Note: the PDK is modified. The flow below ran on IHP SG13G2 with a modified .lib file, in which the cells' delays, pin capacitances and power were randomly rescaled. The results are therefore not those of the original IHP SG13G2. The other PDK files (.lef, .gds, wire RC) are unchanged.

File: config.mk
export PLATFORM = ihp-sg13g2
export DESIGN_NAME = laser500_ram_arbiter
export DESIGN_NICKNAME = d
export VERILOG_FILES = /design/src/rtl/laser500_ram_arbiter.sv
export SDC_FILE = /design/constraint.sdc
export NUM_CORES = 1
export LEC_CHECK = 0
export BUFFER_PORTS_ARGS = -buffer_cell sg13g2_buf_2
export CORE_UTILIZATION = 32
export CTS_BUF_LIST = sg13g2_buf_4 sg13g2_buf_8 sg13g2_buf_16
export CTS_CLUSTER_SIZE = 7
export DETAILED_ROUTE_END_ITERATION = 7
export LIB_FILES = /design/modified/sg13g2_stdcell_typ_1p20V_25C.lib
export PLACE_DENSITY = 0.6
export SYNTH_ARGS = -nofsm -noshare
export SYNTH_HDL_FRONTEND = slang
export SYNTH_SLANG_ARGS = --single-unit
File: constraint.sdc
create_clock -name F14M -period 2.7 [get_ports F14M]
set_input_delay 0.54 -clock F14M [delete_from_list [all_inputs] [get_ports F14M]]
set_output_delay 0.54 -clock F14M [all_outputs]
set_load 0.01 [all_outputs]
File: src/rtl/laser500_ram_arbiter.sv
`default_nettype none
// ============================================================================
// laser500_ram_arbiter : shares one 8-bit SDRAM port among video, CPU and download
// Revision 1.0
// ============================================================================
module laser500_ram_arbiter #(
  parameter int ADDR_W     = 25,
  parameter int ACC_CYCLES = 2,
  parameter int STARVE_MAX = 4
) (
  input  logic              F14M,
  input  logic              reset_n,
  input  logic              vid_req,
  input  logic [ADDR_W-1:0] vid_addr,
  output logic              vid_ack,
  output logic [7:0]        vid_data,
  input  logic              cpu_req,
  input  logic              cpu_we,
  input  logic [ADDR_W-1:0] cpu_addr,
  input  logic [7:0]        cpu_din,
  output logic              cpu_ack,
  output logic [7:0]        cpu_dout,
  input  logic              dl_req,
  input  logic [ADDR_W-1:0] dl_addr,
  input  logic [7:0]        dl_data,
  output logic              dl_ack,
  output logic [ADDR_W-1:0] sdram_addr,
  output logic              sdram_rd,
  output logic              sdram_wr,
  output logic [7:0]        sdram_din,
  input  logic [7:0]        sdram_dout,
  output logic              busy
);

  localparam logic [1:0] ST_IDLE   = 2'd0;
  localparam logic [1:0] ST_STROBE = 2'd1;
  localparam logic [1:0] ST_DONE   = 2'd2;

  localparam logic [1:0] SRC_VID = 2'd0;
  localparam logic [1:0] SRC_CPU = 2'd1;
  localparam logic [1:0] SRC_DL  = 2'd2;

  localparam logic [3:0] CNT_LOAD   = 4'(ACC_CYCLES - 1);
  localparam logic [3:0] STARVE_LIM = 4'(STARVE_MAX);

  logic [1:0] state, next_state;
  logic [1:0] owner, winner;
  logic       any_req, cpu_first, cur_we;
  logic [3:0] strobe_cnt, starve_cnt;

  always_ff @(posedge F14M or negedge reset_n) begin
    if (!reset_n) state <= ST_IDLE;
    else          state <= next_state;
  end

  // A starved CPU jumps ahead of download but never ahead of video.
  always_comb begin
    any_req   = vid_req | cpu_req | dl_req;
    cpu_first = cpu_req && (starve_cnt >= STARVE_LIM);
    if (vid_req)                  winner = SRC_VID;
    else if (cpu_first || !dl_req) winner = SRC_CPU;
    else                          winner = SRC_DL;
  end

  always_comb begin
    next_state = state;
    case (state)
      ST_IDLE:   if (any_req) next_state = ST_STROBE;
      ST_STROBE: if (strobe_cnt == 4'd0) next_state = ST_DONE;
      ST_DONE:   next_state = ST_IDLE;
      default:   next_state = ST_IDLE;
    endcase
  end

  always_comb begin
    sdram_rd = (state == ST_STROBE) && !cur_we;
    sdram_wr = (state == ST_STROBE) &&  cur_we;
    vid_ack  = (state == ST_DONE) && (owner == SRC_VID);
    cpu_ack  = (state == ST_DONE) && (owner == SRC_CPU);
    dl_ack   = (state == ST_DONE) && (owner == SRC_DL);
    busy     = (state != ST_IDLE);
  end

  always_ff @(posedge F14M or negedge reset_n) begin
    if (!reset_n) begin
      owner      <= SRC_VID;
      cur_we     <= 1'b0;
      sdram_addr <= '0;
      sdram_din  <= '0;
      strobe_cnt <= '0;
      starve_cnt <= '0;
      vid_data   <= '0;
      cpu_dout   <= '0;
    end else begin
      if (state == ST_IDLE && any_req) begin
        owner      <= winner;
        strobe_cnt <= CNT_LOAD;
        case (winner)
          SRC_VID: begin
            sdram_addr <= vid_addr;
            cur_we     <= 1'b0;
          end
          SRC_CPU: begin
            sdram_addr <= cpu_addr;
            sdram_din  <= cpu_din;
            cur_we     <= cpu_we;
            starve_cnt <= '0;
          end
          default: begin
            sdram_addr <= dl_addr;
            sdram_din  <= dl_data;
            cur_we     <= 1'b1;
            if (cpu_req && starve_cnt != 4'hF) starve_cnt <= starve_cnt + 4'd1;
          end
        endcase
      end
      // Read data lands on the last strobe edge so it is valid alongside the ack.
      if (state == ST_STROBE) begin
        if (strobe_cnt != 4'd0) begin
          strobe_cnt <= strobe_cnt - 4'd1;
        end else if (!cur_we) begin
          if (owner == SRC_VID) vid_data <= sdram_dout;
          if (owner == SRC_CPU) cpu_dout <= sdram_dout;
        end
      end
    end
  end

endmodule
`default_nettype wire

File: ihp-sg13g2_excerpts/config.mk
# From ihp-sg13g2/config.mk (excerpt)
# The design's config.mk overrides what is set with ?=.
export DONT_USE_CELLS += \
sg13g2_lgcp_1 \
sg13g2_sighold \
sg13g2_slgcp_1 \
sg13g2_dfrbp_2
export IO_PLACER_V ?= Metal2
export IO_PLACER_H ?= Metal3
export CORE_MARGIN ?= 17.5
export PLACE_DENSITY ?= 0.65
export MIN_ROUTING_LAYER    ?= Metal2
export MAX_ROUTING_LAYER    ?= Metal5
File: ihp-sg13g2_excerpts/tech.lef
# From ihp-sg13g2/lef/sg13g2_tech.lef (excerpt)
LAYER Metal2
  TYPE ROUTING ;
  DIRECTION VERTICAL ;
  PITCH 0.48 ;
  WIDTH 0.20 ;
END Metal2
LAYER Metal3
  TYPE ROUTING ;
  DIRECTION HORIZONTAL ;
  PITCH 0.42 ;
  WIDTH 0.20 ;
END Metal3
LAYER Metal4
  TYPE ROUTING ;
  DIRECTION VERTICAL ;
  PITCH 0.48 ;
  WIDTH 0.20 ;
END Metal4
LAYER Metal5
  TYPE ROUTING ;
  DIRECTION HORIZONTAL ;
  PITCH 0.42 ;
  WIDTH 0.20 ;
END Metal5
# From ihp-sg13g2/lef/sg13g2_stdcell.lef (excerpt)
SITE CoreSite
  CLASS CORE ;
  SIZE 0.48 BY 3.78 ;
END CoreSite
File: ihp-sg13g2_excerpts/setRC.tcl
# From ihp-sg13g2/setRC.tcl (excerpt)
# Resistance in kohm and capacitance in pF, per um of wire. Final timing uses extracted values instead.
set_layer_rc -layer Metal2 -resistance 2.53519E-03 -capacitance 1.69121E-04
set_layer_rc -layer Metal3 -resistance 1.54329E-03 -capacitance 1.82832E-04
set_layer_rc -layer Metal4 -resistance 6.31424E-04 -capacitance 1.66454E-04
set_layer_rc -layer Metal5 -resistance 6.84051E-04 -capacitance 8.57431E-05
set_wire_rc -signal -resistance 2.07259E-03 -capacitance 1.73072E-04
set_wire_rc -clock -resistance 2.48603E-03 -capacitance 1.44812E-04
File: ihp-sg13g2_excerpts/modified/cells.lib
/* modified .lib: these are not the original PDK's values */
/* An excerpt, not the whole library; the values are the modified ones that the flow read. It holds,
   for a selection of cell families, the type with the most instances after synthesis of the first
   run. It also covers part of the worst setup path after layout of the first run. Delay tables are
   given for some arcs of that path, cut to the rows and columns near its slews and loads. Further
   tables are examples, with their first few index points only. Everything else is left out. */
/* /design/modified/sg13g2_stdcell_typ_1p20V_25C.lib (modified) */
library (sg13g2_stdcell_typ_1p20V_25C) {
  delay_model : table_lookup;
  capacitive_load_unit (1,pf);
  leakage_power_unit : "1pW";
  time_unit : "1ns";
  voltage_unit : "1V";
  nom_voltage : 1.2;
  power_lut_template (POWER_7x7ds1) {
    variable_1 : input_transition_time;
    variable_2 : total_output_net_capacitance;
  }
  lu_table_template (TIMING_DELAY_7x7ds1) {
    variable_1 : input_net_transition;
    variable_2 : total_output_net_capacitance;
  }
  power_lut_template (passive_POWER_7x1ds1) {
    variable_1 : input_transition_time;
  }
  cell (sg13g2_a21oi_1) {
    area : 9.072;
    cell_leakage_power : 165.992;
    pin (Y) {
      direction : "output";
      function : "!((A1*A2)+B1)";
      max_capacitance : 0.3;
      timing () {
        related_pin : "A1";
        timing_sense : negative_unate;
        timing_type : combinational;
        cell_rise (TIMING_DELAY_7x7ds1) {
          index_1 ("0.0186, 0.0966");
          index_2 ("0.001, 0.0234");
          values ( \
            "0.0581686, 0.221592", \
            "0.0900833, 0.261841" \
          );
        }
      }
      internal_power () {
        related_pin : "B1";
        rise_power (POWER_7x7ds1) {
          index_1 ("0.0186, 0.0966");
          index_2 ("0.001, 0.0234, 0.039");
          values ( \
            "0.0014772, 0.00177194, 0.00174475", \
            "0.00143805, 0.00160801, 0.00163964" \
          );
        }
      }
    }
    pin (A1) {
      direction : "input";
      capacitance : 0.00358656;
    }
    pin (A2) {
      direction : "input";
      capacitance : 0.00362889;
    }
    pin (B1) {
      direction : "input";
      capacitance : 0.00342517;
    }
  }
  cell (sg13g2_and2_1) {
    area : 9.072;
    cell_leakage_power : 152.747;
    pin (X) {
      direction : "output";
      function : "(A*B)";
      max_capacitance : 0.3;
      timing () {
        related_pin : "A";
        timing_sense : positive_unate;
        timing_type : combinational;
        cell_rise (TIMING_DELAY_7x7ds1) {
          index_1 ("0.0186, 0.0966, 0.174");
          index_2 ("0.001, 0.0234");
          values ( \
            "0.119998, 0.244498", \
            "0.178262, 0.304523", \
            "0.216496, 0.344253" \
          );
        }
      }
    }
    pin (A) {
      direction : "input";
      capacitance : 0.00266969;
    }
    pin (B) {
      direction : "input";
      capacitance : 0.00266293;
    }
  }
  cell (sg13g2_buf_1) {
    area : 7.2576;
    cell_leakage_power : 121.349;
    pin (X) {
      direction : "output";
      function : "A";
      max_capacitance : 0.3;
    }
    pin (A) {
      direction : "input";
      capacitance : 0.00233129;
    }
  }
  cell (sg13g2_buf_2) {
    area : 9.072;
    pin (X) {
      direction : "output";
      function : "A";
      max_capacitance : 0.6;
      timing () {
        related_pin : "A";
        timing_sense : positive_unate;
        timing_type : combinational;
        cell_rise (TIMING_DELAY_7x7ds1) {
          index_1 ("0.0966, 0.174");
          index_2 ("0.001, 0.0468, 0.078");
          values ( \
            "0.182341, 0.32121, 0.406458", \
            "0.229579, 0.371337, 0.456715" \
          );
        }
      }
    }
    pin (A) {
      direction : "input";
      capacitance : 0.00269784;
    }
  }
  cell (sg13g2_dfrbpq_1) {
    area : 48.9888;
    cell_leakage_power : 377.782;
    pin (Q) {
      direction : "output";
      function : "IQ";
      max_capacitance : 0.3;
    }
    pin (CLK) {
      direction : "input";
      capacitance : 0.0034621;
      internal_power () {
        rise_power (passive_POWER_7x1ds1) {
          index_1 ("0.0186, 0.0966, 0.174");
          values ( \
            "0.00894791, 0.00863501, 0.00865639" \
          );
        }
      }
    }
    pin (D) {
      direction : "input";
      capacitance : 0.00177452;
    }
    pin (RESET_B) {
      direction : "input";
      capacitance : 0.00635832;
    }
    ff (IQ,IQN) {
      clear : "RESET_B'";
      clocked_on : "CLK";
      next_state : "D";
    }
  }
  cell (sg13g2_dfrbpq_2) {
    area : 50.8032;
    pin (Q) {
      direction : "output";
      function : "IQ";
      max_capacitance : 0.6;
      timing () {
        related_pin : "CLK";
        timing_sense : non_unate;
        timing_type : rising_edge;
        cell_fall (TIMING_DELAY_7x7ds1) {
          index_1 ("0.0186, 0.0966");
          index_2 ("0.001, 0.0468, 0.078");
          values ( \
            "0.320248, 0.440004, 0.507318", \
            "0.392396, 0.512014, 0.5794" \
          );
        }
      }
    }
    pin (CLK) {
      direction : "input";
      capacitance : 0.00347382;
    }
    pin (D) {
      direction : "input";
      capacitance : 0.0017791;
    }
    pin (RESET_B) {
      direction : "input";
      capacitance : 0.0064134;
    }
    ff (IQ,IQN) {
      clear : "RESET_B'";
      clocked_on : "CLK";
      next_state : "D";
    }
  }
  cell (sg13g2_inv_1) {
    area : 5.4432;
    cell_leakage_power : 86.9444;
    pin (Y) {
      direction : "output";
      function : "!(A)";
      max_capacitance : 0.3;
      timing () {
        related_pin : "A";
        timing_sense : negative_unate;
        timing_type : combinational;
        cell_rise (TIMING_DELAY_7x7ds1) {
          index_1 ("0.0186, 0.0966, 0.174");
          index_2 ("0.001, 0.0234");
          values ( \
            "0.0255002, 0.105272", \
            "0.0493934, 0.15795", \
            "0.0613295, 0.199677" \
          );
        }
      }
    }
    pin (A) {
      direction : "input";
      capacitance : 0.00369901;
    }
  }
  cell (sg13g2_mux2_1) {
    area : 18.144;
    cell_leakage_power : 337.484;
    pin (X) {
      direction : "output";
      function : "(!S*A0)+(S*A1)";
      max_capacitance : 0.3;
      timing () {
        related_pin : "A0";
        timing_sense : positive_unate;
        timing_type : combinational;
        cell_rise (TIMING_DELAY_7x7ds1) {
          index_1 ("0.0186, 0.0966, 0.174");
          index_2 ("0.001, 0.0234");
          values ( \
            "0.131419, 0.248891", \
            "0.190493, 0.30852", \
            "0.230693, 0.350205" \
          );
        }
      }
      internal_power () {
        related_pin : "S";
        rise_power (POWER_7x7ds1) {
          index_1 ("0.0186, 0.0966, 0.174");
          index_2 ("0.001, 0.0234, 0.039");
          values ( \
            "0.00707988, 0.00737675, 0.0073982", \
            "0.00700864, 0.00729045, 0.007336", \
            "0.0069843, 0.00721089, 0.00725894" \
          );
        }
      }
    }
    pin (A0) {
      direction : "input";
      capacitance : 0.00314202;
    }
    pin (A1) {
      direction : "input";
      capacitance : 0.00325961;
    }
    pin (S) {
      direction : "input";
      capacitance : 0.00570685;
    }
  }
  cell (sg13g2_nand2b_2) {
    area : 14.5152;
    pin (Y) {
      direction : "output";
      function : "!(!A_N*B)";
      max_capacitance : 0.6;
      timing () {
        related_pin : "A_N";
        timing_sense : positive_unate;
        timing_type : combinational;
        cell_fall (TIMING_DELAY_7x7ds1) {
          index_1 ("0.0966, 0.174");
          index_2 ("0.001, 0.0468");
          values ( \
            "0.176237, 0.326349", \
            "0.213896, 0.365855" \
          );
        }
      }
    }
    pin (A_N) {
      direction : "input";
      capacitance : 0.00318954;
    }
    pin (B) {
      direction : "input";
      capacitance : 0.00814271;
    }
  }
  cell (sg13g2_nand3b_1) {
    area : 12.7008;
    cell_leakage_power : 165.465;
    pin (Y) {
      direction : "output";
      function : "!(!A_N*B*C)";
      max_capacitance : 0.3;
    }
    pin (A_N) {
      direction : "input";
      capacitance : 0.00322271;
    }
    pin (B) {
      direction : "input";
      capacitance : 0.00431098;
    }
    pin (C) {
      direction : "input";
      capacitance : 0.00433527;
    }
  }
  cell (sg13g2_nor2_1) {
    area : 7.2576;
    cell_leakage_power : 70.485;
    pin (Y) {
      direction : "output";
      function : "!(A+B)";
      max_capacitance : 0.3;
    }
    pin (A) {
      direction : "input";
      capacitance : 0.00431777;
    }
    pin (B) {
      direction : "input";
      capacitance : 0.00414507;
    }
  }
  cell (sg13g2_nor3_1) {
    area : 9.072;
    pin (Y) {
      direction : "output";
      function : "!(A+B+C)";
      max_capacitance : 0.3;
      timing () {
        related_pin : "C";
        timing_sense : negative_unate;
        timing_type : combinational;
        cell_rise (TIMING_DELAY_7x7ds1) {
          index_1 ("0.0966, 0.174");
          index_2 ("0.001, 0.0234, 0.039");
          values ( \
            "0.0879208, 0.313852, 0.464717", \
            "0.106037, 0.347212, 0.497732" \
          );
        }
      }
    }
    pin (A) {
      direction : "input";
      capacitance : 0.00427559;
    }
    pin (B) {
      direction : "input";
      capacitance : 0.00429161;
    }
    pin (C) {
      direction : "input";
      capacitance : 0.00411624;
    }
  }
  cell (sg13g2_o21ai_1) {
    area : 9.072;
    cell_leakage_power : 106.378;
    pin (Y) {
      direction : "output";
      function : "!((A1+A2)*B1)";
      max_capacitance : 0.3;
      timing () {
        related_pin : "A1";
        timing_sense : negative_unate;
        timing_type : combinational;
        cell_rise (TIMING_DELAY_7x7ds1) {
          index_1 ("0.0186, 0.0966, 0.174");
          index_2 ("0.001, 0.0234, 0.039");
          values ( \
            "0.132346, 0.442781, 0.655348", \
            "0.18879, 0.506943, 0.720071", \
            "0.22549, 0.561855, 0.775762" \
          );
        }
      }
    }
    pin (A1) {
      direction : "input";
      capacitance : 0.00428187;
    }
    pin (A2) {
      direction : "input";
      capacitance : 0.00424256;
    }
    pin (B1) {
      direction : "input";
      capacitance : 0.00407623;
    }
  }
  cell (sg13g2_or3_1) {
    area : 12.7008;
    cell_leakage_power : 113.388;
    pin (X) {
      direction : "output";
      function : "(A+B+C)";
      max_capacitance : 0.3;
      timing () {
        related_pin : "A";
        timing_sense : positive_unate;
        timing_type : combinational;
        cell_rise (TIMING_DELAY_7x7ds1) {
          index_1 ("0.0186, 0.0966");
          index_2 ("0.001, 0.0234");
          values ( \
            "0.0936068, 0.191686", \
            "0.152891, 0.251542" \
          );
        }
      }
    }
    pin (A) {
      direction : "input";
      capacitance : 0.00345033;
    }
    pin (B) {
      direction : "input";
      capacitance : 0.00336175;
    }
    pin (C) {
      direction : "input";
      capacitance : 0.0031961;
    }
  }
  cell (sg13g2_xor2_1) {
    area : 14.5152;
    cell_leakage_power : 218.084;
    pin (X) {
      direction : "output";
      function : "(A^B)";
      max_capacitance : 0.3;
      timing () {
        related_pin : "A";
        timing_sense : non_unate;
        timing_type : combinational;
        cell_rise (TIMING_DELAY_7x7ds1) {
          index_1 ("0.0186, 0.0966");
          index_2 ("0.001, 0.0234, 0.039");
          values ( \
            "0.106294, 0.345107, 0.50867", \
            "0.158085, 0.405018, 0.569113" \
          );
        }
      }
    }
    pin (A) {
      direction : "input";
      capacitance : 0.00769866;
    }
    pin (B) {
      direction : "input";
      capacitance : 0.00688172;
    }
  }
}
Results with the modified .lib:
* Word level (Yosys, flattened, before mapping) *
Index checks and enable logic that the tools add are counted.

storage, ports and cells
  register bits after elaboration = 62
  bits of input ports = 105
  logic and storage cells = 61

cells by class
  add/subtract/negate cells = 2
  magnitude comparators = 1
  equality and inequality tests = 8
  muxes and demuxes = 13
  bitwise gates (word level) = 5
  reductions and logical operators = 23

operator list
  cell                   count
  $pmux W25 S2           1
  $mux W4                4
  $pmux W8 S2            1
  $logic_and A1 B1 Y1    8
  $mux W2                4
  $pmux W4 S2            1
  $reduce_and A4 Y1      2
  $eq A2 B1 Y1 const B   3
  $logic_not A2 Y1       3
  $add A4 B1 Y4 const B  1
  $eq A2 B2 Y1 const B   2
  $ge A4 B3 Y1 const B   1
  $logic_not A4 Y1       1
  $ne A2 B2 Y1 const B   2
  $ne A4 B4 Y1 const B   1
  $pmux W2 S2            1
  $reduce_and A2 Y1      2
  $reduce_bool A2 Y1     2
  $reduce_bool A4 Y1     1
  $sub A4 B1 Y4 const B  1
  $not A1 Y1             3
  $reduce_and A3 Y1      1
  $logic_not A1 Y1       2
  $or A1 B1 Y1           2
  2 further kinds        2

* Logic depth before layout (Yosys ltp) *
Gate-level depths: netlist of the first run.

  word-level depth = 8
  mapped depth = 6

* Worst setup path before layout of the first run *
No wires, ideal clock.

  kind = register -> register
  start point = reg state[1]
  end point = reg vid_data[0]
  library setup time = 0.251 ns
  arrival = 1.795 ns
  required time = 2.449 ns
  path slack = 0.654 ns
  stages on the path, launching flop included = 6
  period minus slack after synthesis = 2.046 ns
  cells stage by stage = dfrbpq_1 -> nand2b_2 -> or3_1 -> buf_4 -> nor3_2 -> mux2_1

between the ends
  word-level cells in the longest chain between the ends = 2

ends and longest elaborated chain
  element                             line  text
  start, declared                     46    logic [1:0] state, next_state;
  start signal, assigned              53    else state <= next_state;
  $eq A2 B1 Y1                        118   if (state == ST_STROBE) begin
  $reduce_and A4 Y1 (no source line)  --
  end signal, assigned                122   if (owner == SRC_VID) vid_data <= sdram_dout;
  end, declared                       16    output logic [7:0] vid_data,

Every way passes these cells.
A chain may end at the register's enable or synchronous reset.

* Worst setup path after layout of the first run *
  start point = reg state[0]
  end point = out vid_ack

between the ends
  word-level cells in the longest chain between the ends = 2

ends and longest elaborated chain
  element              line  text
  $eq A2 B2 Y1         78    vid_ack = (state == ST_DONE) && (owner == SRC_VID);
  $logic_and A1 B1 Y1  78
  end, declared        15    output logic vid_ack,

Every way passes these cells.

* Use of the excerpt's cells after synthesis of the first run *
instances and area
  cell type                      count  area of all instances (µm²)
  a21oi_1                        69     626.0
  dfrbpq_1                       62     3037.3
  o21ai_1                        32     290.3
  nand3b_1                       20     254.0
  mux2_1                         19     344.7
  nor2_1                         16     116.1
  and2_1                         12     108.9
  buf_1                          12     87.1
  buf_2                          8      72.6
  nor3_1                         7      63.5
  inv_1                          6      32.7
  or3_1                          2      25.4
  nand2b_2                       1      14.5
  xor2_1                         1      14.5
  types not in the excerpt (14)  49     529.5
  total                          316    5617.0

* Slew, load and delay along the final worst setup path of the first run *
Extracted parasitics: loads include the wires, and delays are computed at the effective capacitance, not at the whole load.

start of the path
  kind = register -> output
  clock arrival at the launching flip-flop = 0.9992 ns

arc by arc
  cell type  arc     edges       wire delay to the input (ns)  slew at the input (ns)  fanout  output load (pF)  arc delay (ns)  output arrival (ns)
  dfrbpq_2   CLK->Q  rise->fall  0.0000                        0.0910                  4       0.0312            0.4657          1.4648
  nand2b_2   A_N->Y  fall->fall  0.0001                        0.1155                  3       0.0157            0.2338          1.6987
  nor3_1     C->Y    fall->rise  0.0002                        0.1108                  1       0.0042            0.1235          1.8224
  buf_2      A->X    rise->rise  0.0000                        0.1124                  1       0.0138            0.2310          2.0534

end of the path
  arrival = 2.0536 ns
  required time = 2.1600 ns
  path slack = 0.1064 ns

Results with the modified .lib:
==> reports/results.tsv, run 1 <==
stage	metric	value	unit
run_status	outcome	finished with violations	
run_status	violations	max-fanout violations	
power	cellLeakagePower	622.0	nW
die	initial_utilization	33.11	%
flow_run	max-cap-violations	0	
logic_synthesis	synth.net_count	421	
logic_synthesis	avgSynthCellArea	17.78	um2
global_route	grt_max_degree	17	
sta	relSlewSlack	73.92	%
final_layout	nNetsFinal	691	
placed_design	place.gp.congestion	0.5806	
route	wire_per_inst	28.98	um
power	powerDensity	489.7	nW/um2
sta	worst-slew-pin-transition	0.6538	ns
route	post_drt_via_cell_ratio	5.681	
route	drc	0	
route	routed_wl	16.99	mm
die	core-area	16960	um2
route	postRouteAntennaNets	0	
final_layout	antenna-diode-count	0	
critical_path	crit_slowest_cell	dfrbpq_2	
clock_network	cts_max_path_buffers	2	
sta	finalSetupViolations	0	
critical_path	crit_chain	nand2b_2 > nor3_1 > buf_2	
clock_network	cts_root_buffer	buf_4	
die	n_tap_cell	0	
placed_design	hpwl	13.19	mm
global_route	antenna_found_initial	0	
clock_network	cts_tree	done	
clock_network	numClockSinks	62	
critical_path	start_kind	flip-flop	
critical_path	cp.required	2.16	ns
sta	rsz0062_at_grt	true	
final_layout	final_util	53.85	%
route	firstDrtPassIters	4	
critical_path	arrival	2.05	ns
critical_path	crit_type	flip-flop to primary output	
sta	drv_fanout	1	
critical_path	critPathMaxFanout	4	
die	row_count	34	
sta	timing.fmax	385.6	MHz
placed_design	numPortBuffers	159	
final_layout	drive_gt1_share	34.30	%
clock_network	clock_latency	1.00	ns
logic_synthesis	synthCells	316	
sta	fin_skew	0.01398	ns
clock_network	clkSlewWorstSetupHoldPaths	0.09	ns
die	die_x	167.5	um
route	drtIter0Drc	175	
global_route	grt_pass1_vias	3522	
sta	min_period	2.594	ns
global_route	grt.total_usage	8.204	%
critical_path	cp-end-kind	primary output	
logic_synthesis	yosys_register_bits	62	
logic_synthesis	netlist_area	5617	um2
logic_synthesis	synth_cell_types	28	
logic_synthesis	yosys_warnings	1	
power	finalPower	4.474	mW
global_route	grt_pass1_wl	25.41	mm
die	dieArea	28050	um2
sta	finalCritPeriodShare	96.06	%
route	via_count	3329	
global_route	grt_remaining_overflow	0	
worst_hold_path	hold_path_class	primary input to flip-flop	
critical_path	cpPeakStageDelay	0.47	ns
sta	hold_viol_final	0	
logic_synthesis	synth-seq-area-share	54.07	%
clock_network	cts_buffers	17	
clock_network	htreeDepth	4	
die	ioPinCount	160	
power	ir_worst_vdd	9.973	mV
sta	drv_slew	0	
die	die_h	167.5	um
final_layout	synthToLayoutAreaGrowth	62.63	%
synthesized netlist by cell type:
| cell | count | area share (%) |
|---|---|---|
| buf_4 | 4 | 1.0 |
| nand2b_2 | 1 | 0.26 |
| buf_2 | 8 | 1.3 |
| nor2_2 | 2 | 0.39 |
| nand2_2 | 1 | 0.19 |
| a21o_1 | 2 | 0.45 |
| o21ai_1 | 32 | 5.2 |
| and2_1 | 12 | 1.9 |
| buf_1 | 12 | 1.6 |
| dfrbpq_1 | 62 | 54 |
| or3_1 | 2 | 0.45 |
| mux2_1 | 19 | 6.1 |
| buf_8 | 1 | 0.42 |
| nand3_1 | 12 | 1.9 |
| a21oi_1 | 69 | 11 |
| a22oi_1 | 9 | 1.7 |
| nor3_2 | 1 | 0.29 |
| nor2b_1 | 3 | 0.48 |
| nand3b_1 | 20 | 4.5 |
| nor3_1 | 7 | 1.1 |
| nor4_1 | 1 | 0.19 |
| xor2_1 | 1 | 0.26 |
| inv_1 | 6 | 0.58 |
| nor2_1 | 16 | 2.1 |
| nand2_1 | 4 | 0.52 |
| nand4_1 | 1 | 0.19 |
| nand2b_1 | 5 | 0.81 |
| a221oi_1 | 3 | 0.78 |
metrics by stage:
step	setup slack [ns]	setup TNS (ns)	area, um2	instances	hold slack (ns)
floorplan	0.6536	0	5617	316	0.5409
global placement	0.2651	0	7296	502	0.5263
detailed placement	0.2153	0	7296	502	0.5352
CTS	0.007078	0	9092	585	0.006070
global route	-0.02700	-0.06372	9136	586	0.001151
finish	0.1064	0	9136	586	0.02907
layout make-up:
class	count	area [um2]
flip-flops and latches	62	3043
fillers	908	7829
clock buffers	17	740.3
clock inverters	2	10.89
repair buffers	276	2996
multi-input cells	223	2312
inverters	6	34.47
cell usage in the layout, fill, tap and decap left out, types with 4 or more instances in the layout:
cell type,count
dlygate4sd3_1,65
a21oi_1,69
buf_2,168
o21ai_1,32
nor3_1,7
inv_1,7
mux2_1,19
buf_16,16
dfrbpq_1,59
nand2b_1,4
and2_1,12
buf_8,6
nand3_1,12
nor2_1,16
nand3b_1,20
nand2_1,4
a22oi_1,9
buf_1,37
flip-flops by register name, summed over array words and instances (netlist names):
| signal | cells |
|---|---|
| sdram_din | 8 |
| sdram_addr | 25 |
| starve_cnt | 4 |
| vid_data | 8 |
| state | 2 |
| owner | 2 |
| cur_we | 1 |
| strobe_cnt | 4 |
| cpu_dout | 8 |
worst max-delay path, delay by kind of cell (launching register included):
| family | cells | cell delay [ns] |
|---|---|---|
| flops | 1 | 0.47 |
| buf+inv | 1 | 0.23 |
| simple gates | 2 | 0.35 |
power by group:
part	switching (mW)	internal, mW
Combinational	0.773	0.637
Sequential	0.183	1.46
Clock	0.362	1.06
Total	1.32	3.16
routing by layer:
layer | wire (um) | track usage [%]
Metal5 | 0 | 0
Metal4 | 346 | 0
Metal3 | 7402 | 12.46
Metal2 | 9236 | 21.39
logic make-up (layout without fill, tap and decap cells):
family,count (synthesis),count (layout),synth area share [%]
buffers and inverters,31,301,4.878
muxes,19,19,6.137
AOI/OAI and AO/OA,115,115,19.28
and+or+nand+nor,88,88,15.38
DFF,62,62,54.07
xor gates and xnor gates,1,1,0.2584
repair_timing:
item                                    in CTS  in global routing
hold endpoints to repair                    51                  1
endpoints found under the setup margin       2                  8
resized for setup                            0                  6
hold buffers                                64                  1
setup buffers                                1                  0
worst paths after layout:
path	slack [ns]	start	depth (start not counted)	end
max	0.11	state[0]$_DFFE_PN0P_	3	vid_ack
min	0.03	dl_data[3]	4	sdram_din[3]$_DFFE_PN0P_
max reg2reg	0.18	state[1]$_DFFE_PN0P_	5	vid_data[4]$_DFFE_PN0P_
min reg2reg	0.58	sdram_din[1]$_DFFE_PN0P_	2	sdram_din[1]$_DFFE_PN0P_
max in group asynchronous	1.09	reset_n	4	sdram_addr[2]$_DFFE_PN0P_
min in group asynchronous	0.67	reset_n	2	vid_data[1]$_DFFE_PN0P_
No activity file was read; power rests on OpenSTA's default activity.
==> run 2: changes to the inputs <==
ABC_AREA = 1   (was not set)
PLACE_DENSITY = not set   (was 0.6)
Results with the modified .lib:
==> run 2 against run 1 <==
The run still ends with max-fanout violations unresolved. Global-route usage decreased by 0.56 points. First-iteration DRC count down 8.0%. Sequential share of layout area fell by 1.9 points. Cell count is 21% higher. Wire length is 2.4% lower. Via count grew 10%. Non-clock buffer count grew 9. Critical path type unchanged.
==> reports/results.tsv, run 2 <==
stage	metric	value	unit	change
power	cellLeakagePower	646.1	nW	+3.9%
logic_synthesis	ys_top_cells_by_area	dfrbpq_1 50%, nor2_1 8.5%, nor3_1 8.0%, nor2b_1 7.8%, nand2_1 6.8%		
final_layout	antenna-diode-count	0		unchanged
power	p_comb_share	31.9	%	+0.4 points
logic_synthesis	yosysMostFrequentCell	nor2_1		
power	p_sw	1.309	mW	-0.69%
die	core-area	18100	um2	+6.7%
final_layout	nNetsFinal	812		+18%
route	firstDrtPassIters	4		unchanged
route	post_drt_via_cell_ratio	5.182		-8.8%
placed_design	hpwl	12.51	mm	-5.1%
logic_synthesis	synth_top_area_share	50.26	%	-3.8 points
power	ir_worst_vdd	5.524	mV	-45%
route	metal2_length	9.371	mm	+1.5%
global_route	grt_max_degree	17		unchanged
final_layout	drive_gt1_share	29.00	%	-5.3 points
final_layout	num-fill-cells	1036		+14%
placed_design	numPortBuffers	159		unchanged
worst_hold_path	hold_path_class	primary input to flip-flop		
route	metal3_length	6.786	mm	-8.3%
final_layout	multi_input_area	2527	um2	+9.3%
global_route	grt_pass1_wl	25.42	mm	about the same
die	ioPinCount	160		unchanged
route	route.metal4.wl	418	um	+21%
clock_network	cts_max_path_buffers	2		unchanged
logic_synthesis	synth-seq-area-share	50.26	%	-3.8 points
route	postRouteAntennaNets	0		unchanged
critical_path	arrival	2.05	ns	about the same
power	powerDensity	461.0	nW/um2	-5.9%
placed_design	place.gp.congestion	0.5486		-5.5%
die	row_count	35		+2.9%
route	wire_per_inst	23.45	um	-19%
sta	hold_viol_final	0		unchanged
power	pwr-share-seq	36.3	%	-0.5 points
final_layout	largest_reg_flops	25		unchanged
critical_path	critPathMaxFanout	4		unchanged
clock_network	htreeDepth	4		unchanged
global_route	grt.total_usage	7.646	%	-0.56 points
global_route	gr-usage-metal3	11.57	%	-0.89 points
global_route	antenna_found_initial	0		unchanged
route	routed_wl	16.58	mm	-2.4%
flow_run	max-cap-violations	0		unchanged
final_layout	regArea	3045	um2	about the same
logic_synthesis	synth_ff_type	dfrbpq_1		
die	n_tap_cell	0		unchanged
sta	drv_fanout	1		unchanged
sta	worst-slew-pin-transition	0.6481	ns	-0.005756 ns
clock_network	cts_root_buffer	buf_4		
logic_synthesis	yosys.area.top_type	dfrbpq_1		
global_route	grt_pass1_vias	3772		+7.1%
route	via_count	3664		+10%
clock_network	cts_tree	done		
critical_path	crit_type	flip-flop to primary output		
final_layout	synthToLayoutAreaGrowth	60.19	%	
run_status	violations	max-fanout violations		
logic_synthesis	synth_cell_types	23		-18%
clock_network	numClockSinks	62		unchanged
logic_synthesis	synth.net_count	526		+25%
sta	rsz0062_at_grt	true		
run_status	outcome	finished with violations		
sta	finalSetupViolations	0		unchanged
final_layout	largest-register	sdram_addr		
sta	finalCritPeriodShare	96.03	%	about the same
power	switching_share	29.32	%	-0.13 points
sta	min_period	2.593	ns	-0.0008760 ns
logic_synthesis	synthTopCellsByCount	71 x nor2_1, 62 x dfrbpq_1, 57 x nand2_1		
final_layout	final_cell_mix	165 x buf_2, 76 x dlygate4sd3_1, 70 x nor2_1, 58 x dfrbpq_1, 56 x nand2_1		
critical_path	start_kind	flip-flop		
logic_synthesis	avgSynthCellArea	14.36	um2	-19%
global_route	metal2_usage	19.89	%	-1.5 points
logic_synthesis	yosys_warnings	1		unchanged
final_layout	final_common_cell	buf_2		
placed_design	placed_area	7615	um2	+4.4%
die	die_x	172.4	um	+2.9%
global_route	busiest_layer	Metal2		
placed_design	dp_cells	608		+21%
sta	drv_slew	0		unchanged
power	pwr-share-clk	31.8	%	about the same
sta	timing.fmax	385.7	MHz	about the same
die	dieArea	29730	um2	+6.0%
global_route	use_metal4	0	%	unchanged
die	die_h	172.4	um	+2.9%
critical_path	cp.required	2.16	ns	about the same
sta	fin_skew	0.01756	ns	+0.003584 ns
final_layout	stdcell_area	9682	um2	+6.0%
power	internal-power	3.154	mW	about the same
clock_network	cts_buffers	17		unchanged
critical_path	cp-end-kind	primary output		
die	initial_utilization	33.39	%	+0.28 points
logic_synthesis	netlist_area	6044	um2	+7.6%
sta	relSlewSlack	74.15	%	+0.23 points
clock_network	clock_latency	1.00	ns	about the same
clock_network	clkSlewWorstSetupHoldPaths	0.09	ns	about the same
final_layout	fin_cells	707		+21%
route	drtIter0Drc	161		-8.0%
global_route	grt_remaining_overflow	0		unchanged
sta	whs	0.03003	ns	+0.0009605 ns
route	drc	0		unchanged
logic_synthesis	synthCells	421		+33%
logic_synthesis	yosys_register_bits	62		unchanged
-- run 2: cell types whose count changed in the layout (fill, tap and decap cells not counted), sizes merged, moves of 30 or more --
cell,delta
o21ai,-32
a21oi,-30
nor3,+46
inv,+38
nor2b,+50
nor2,+59
nand2,+53
-- run 2: routing by layer --
layer	share of wire, %	vias up
Metal3	41	72
Metal4	2.5	0
Metal2	57	1638
Metal1	-	1954
Metal5	0	-
-- run 2: cell families (layout without fill, tap and decap cells) --
kind of cell | Yosys count | in the layout | share of synthesized area [%]
buffers and inverters | 62 | 348 | 8.286
AO/OA/AOI/OAI | 44 | 44 | 6.874
AND/OR/NAND/NOR | 253 | 253 | 34.58
flip-flops | 62 | 62 | 50.26
-- run 2: path summary, 6_finish.rpt --
check	startpoint	to	slack (ns)	depth (start not counted)
worst max-delay path	state[0]$_DFFE_PN0P_	dl_ack	0.11	3
worst min-delay path	vid_addr[9]	sdram_addr[9]$_DFFE_PN0P_	0.03	5
worst max register to register	starve_cnt[2]$_DFFE_PN0P_	sdram_addr[13]$_DFFE_PN0P_	0.32	8
worst min register to register	starve_cnt[3]$_DFFE_PN0P_	starve_cnt[3]$_DFFE_PN0P_	0.54	1
max in group asynchronous	reset_n	sdram_addr[21]$_DFFE_PN0P_	1.61	3
min in group asynchronous	reset_n	sdram_addr[15]$_DFFE_PN0P_	0.30	2
-- run 2: final cells by class --
type	instances	share of cell area [%]
multi-input combinational	297	26.11
clock inverter	2	0.1124
sequential	62	31.45
timing repair buffer	285	32.08
clock buffer	17	7.646
inverter	44	2.605
-- run 2: power by group through the flow --
stage	sequential [mW]	combinational, mW	clock (mW)
global route	1.66	1.58	1.50
finish	1.62	1.42	1.42
floorplan	1.69	0.720	0
CTS	1.62	1.40	1.44
detailed placement	1.65	1.30	0
global placement	1.64	1.27	0
-- run 2: timing repair --
item	4_1_cts	5_1_grt
setup buffers	0	5
setup endpoints to repair	3	6
pin swaps	0	3
resized for setup	3	6
hold buffers	75	1
endpoints found under the hold margin	50	1
-- run 2: through the flow --
| stage | TNS (ns) | total power [mW] | worst slack (ns) | utilization [%] |
|---|---|---|---|---|
| 2_1_floorplan | 0 | 2.406 | 0.7954 | - |
| 3_3_place_gp | 0 | 2.913 | 0.2993 | 42.08 |
| 3_5_place_dp | 0 | 2.949 | 0.2073 | 42.08 |
| 4_1_cts | 0 | 4.465 | 0.01430 | 53.05 |
| 5_1_grt | -0.06191 | 4.736 | -0.03252 | 53.49 |
| 6_report | 0 | 4.463 | 0.1072 | 53.49 |
-- run 2: critical path: stages (launching register included) --
cell      delay [ns]
dfrbpq_2        0.47
buf_1           0.21
nor4_1          0.13
buf_2           0.25
==> run 3: changes to the inputs <==
ABC_AREA = not set   (was 1)
Results with the modified .lib:
==> run 3 against run 2 <==
The flow still finishes with violations (max-fanout violations). Wire length increased by 1.7%. Clock-buffer cell count did not move. Non-clock buffer count is 13 lower. Combinational power shrank 4%. Critical path depth unchanged. Hold slack better by 0.0080 ns. Sequential power is essentially flat. Clock skew decreased by 0.011 ns. Cell area down 6.4%. Cell count shrank 18%. Core utilization is 0.093 points lower. Total power shrank 0.81%. Critical endpoint is now vid_ack. Highest routed layer unchanged.
==> reports/results.tsv, run 3 (synthesized netlist as in run 1, its figures left out) <==
stage	metric	value	unit	change
sta	drv_fanout	1		unchanged
final_layout	synthToLayoutAreaGrowth	61.27	%	
critical_path	crit_chain	nand2b_2 > nor3_1 > buf_2		
critical_path	crit_type	flip-flop to primary output		
placed_design	dp_cells	497		-18%
die	ioPinCount	160		unchanged
die	initial_utilization	33.11	%	-0.28 points
route	postRouteAntennaNets	0		unchanged
clock_network	cts_max_path_buffers	2		unchanged
route	metal3_length	6.986	mm	+2.9%
critical_path	start_kind	flip-flop		
critical_path	cpPeakStageDelay	0.46	ns	about the same
final_layout	stdcell_area	9059	um2	-6.4%
worst_hold_path	min_path_cells	4		-1
sta	finalSetupViolations	0		unchanged
final_layout	drive_gt1_share	34.88	%	+5.9 points
sta	hold_viol_final	0		unchanged
run_status	outcome	finished with violations		
die	n_tap_cell	0		unchanged
clock_network	clock_latency	0.98	ns	-0.02 ns
placed_design	place.gp.congestion	0.5683		+3.6%
clock_network	htreeDepth	4		unchanged
final_layout	fin_cells	582		-18%
route	route.metal4.wl	362	um	-13%
sta	layout_setup_ws	0.08582	ns	-0.02141 ns
placed_design	hpwl	12.91	mm	+3.2%
power	switching_share	29.53	%	+0.21 points
sta	rsz0062_at_grt	true		
final_layout	final_cell_mix	172 x buf_2, 69 x a21oi_1, 62 x dlygate4sd3_1, 59 x dfrbpq_1, 33 x buf_1		
run_status	violations	max-fanout violations		
die	die_h	167.5	um	-2.9%
global_route	grt.total_usage	8.038	%	+0.39 points
critical_path	cp.required	2.16	ns	about the same
power	ir_worst_vdd	7.461	mV	+35%
global_route	grt_pass1_vias	3492		-7.4%
clock_network	clkSlewWorstSetupHoldPaths	0.09	ns	about the same
worst_hold_path	hold_path_class	primary input to flip-flop		
power	pwr-share-seq	37.3	%	+1.0 points
route	firstDrtPassIters	4		unchanged
die	core-area	16960	um2	-6.3%
final_layout	antenna-diode-count	0		unchanged
sta	timing.fmax	382.5	MHz	-0.82%
critical_path	r2r-start	state[1]$_DFFE_PN0P_		
critical_path	crit_family	flip-flops		
sta	fin_skew	0.006160	ns	-0.01140 ns
sta	worst-slew-pin-transition	0.6434	ns	-0.004635 ns
clock_network	cts_root_buffer	buf_4		
final_layout	final_common_cell	buf_2		
die	row_count	34		-2.9%
worst_hold_path	hold_start	dl_req		
final_layout	largest-register	sdram_addr		
final_layout	num-fill-cells	932		-10%
sta	tns	0	ns	unchanged
placed_design	numPortBuffers	159		unchanged
route	routed_wl	16.85	mm	+1.7%
route	wire_per_inst	28.96	um	+24%
critical_path	critPathMaxFanout	4		unchanged
clock_network	cts_buffers	17		unchanged
global_route	antenna_found_initial	0		unchanged
global_route	grt_remaining_overflow	0		unchanged
power	p_comb_share	30.8	%	-1.1 points
sta	min_period	2.614	ns	+0.02141 ns
die	die_x	167.5	um	-2.9%
route	via_count	3285		-10%
sta	whs	0.03805	ns	+0.008022 ns
die	dieArea	28050	um2	-5.6%
clock_network	numClockSinks	62		unchanged
critical_path	cp-end-kind	primary output		
placed_design	place_ws	0.1306	ns	-0.07671 ns
route	post_drt_via_cell_ratio	5.644		+8.9%
critical_path	r2r_slack	0.19	ns	-0.13 ns
final_layout	largest_reg_flops	25		unchanged
global_route	grt_max_degree	17		unchanged
worst_hold_path	whs_endpoint	starve_cnt[0]$_DFFE_PN0P_		
critical_path	crit_slowest_cell	dfrbpq_2		
sta	drv_slew	0		unchanged
power	cellLeakagePower	621.1	nW	-3.9%
placed_design	placed_area	7249	um2	-4.8%
sta	relSlewSlack	74.34	%	+0.18 points
power	p_sw	1.307	mW	-0.11%
power	pwr-share-clk	31.9	%	about the same
critical_path	worstReg2RegEnd	vid_data[7]$_DFFE_PN0P_		
route	drc	0		unchanged
sta	finalCritPeriodShare	96.82	%	+0.79 points
flow_run	max-cap-violations	0		unchanged
critical_path	path_buf_inv	1		-1
final_layout	nNetsFinal	687		-15%
power	internal-power	3.119	mW	-1.1%
route	metal2_length	9.504	mm	+1.4%
route	drtIter0Drc	241		+50%
power	powerDensity	488.6	nW/um2	+6.0%
global_route	grt_pass1_wl	24.92	mm	-2.0%
clock_network	cts_tree	done		
critical_path	arrival	2.07	ns	+0.02 ns
critical_path	rr_worst_depth	5		-3
## run 3: changes by cell type in the layout (fill, tap and decap cells not counted), sizes merged, moves of 7 or more
| cell | delta |
|---|---|
| a21oi | +30 |
| a22oi | +8 |
| and2 | +11 |
| dlygate4sd3 | -14 |
| inv | -38 |
| mux2 | +19 |
| nand2 | -53 |
| nand3 | +7 |
| nand3b | +20 |
| nor2 | -59 |
| nor2b | -50 |
| nor3 | -46 |
| o21ai | +32 |
## run 3: what timing repair did
action	in CTS	in global routing
setup buffers	1	3
endpoints found under the setup margin	5	20
pin swaps	1	1
hold endpoints to repair	50	0
hold buffers	62	0
gates cloned	0	0
gates resized for setup	2	4
## run 3: stage by stage
stage / utilization [%] / power, mW
6_report: 53.40 / 4.427
3_3_place_gp: 42.73 / 2.925
4_1_cts: 53.19 / 4.437
2_1_floorplan: - / 2.306
5_1_grt: 53.40 / 4.667
3_5_place_dp: 42.73 / 2.958
## run 3: worst max-delay path by stage
stage	cells after the start	from	to	slack, ns
after floorplan	5	state[1]$_DFFE_PN0P_	vid_data[0]$_DFFE_PN0P_	0.65
after global placement	6	cpu_req	sdram_addr[9]$_DFFE_PN0P_	0.25
after detailed placement	6	cpu_req	sdram_addr[5]$_DFFE_PN0P_	0.13
after CTS	3	state[0]$_DFFE_PN0P_	cpu_ack	0.03
after global routing	3	state[0]$_DFFE_PN0P_	cpu_ack	-0.04
final	3	state[0]$_DFFE_PN0P_	vid_ack	0.09
## run 3: worst register-to-register path: cells and delay by family, from the launching register on
kind,cells,stage delay [ns]
and+or+nand+nor,3,1.09
DFF,1,0.47
muxes,1,0.44
buffers and inverters,1,0.29
## run 3: cell type report
type	instances	area, um2	area share [%]
Inverter	6	32.66	0.3605
Sequential cell	62	3043	33.59
Clock inverter	2	10.89	0.1202
Multi-Input combinational cell	223	2312	25.52
Clock buffer	17	740.3	8.171
Timing Repair Buffer	272	2921	32.25
## run 3: power by group through the flow
stage	logic [mW]	clock network, mW	registers [mW]
6_report	1.36	1.41	1.65
4_1_cts	1.35	1.43	1.65
2_1_floorplan	0.602	0	1.70
5_1_grt	1.50	1.48	1.69
3_3_place_gp	1.26	0	1.67
3_5_place_dp	1.28	0	1.67
## run 3: per-layer routing
layer,up-vias,GRT usage [%],share of wire (%)
Metal1,1717,-,-
Metal2,1494,21.29,56
Metal3,74,11.96,41
Metal4,0,0,2.1
Metal5,-,0,0
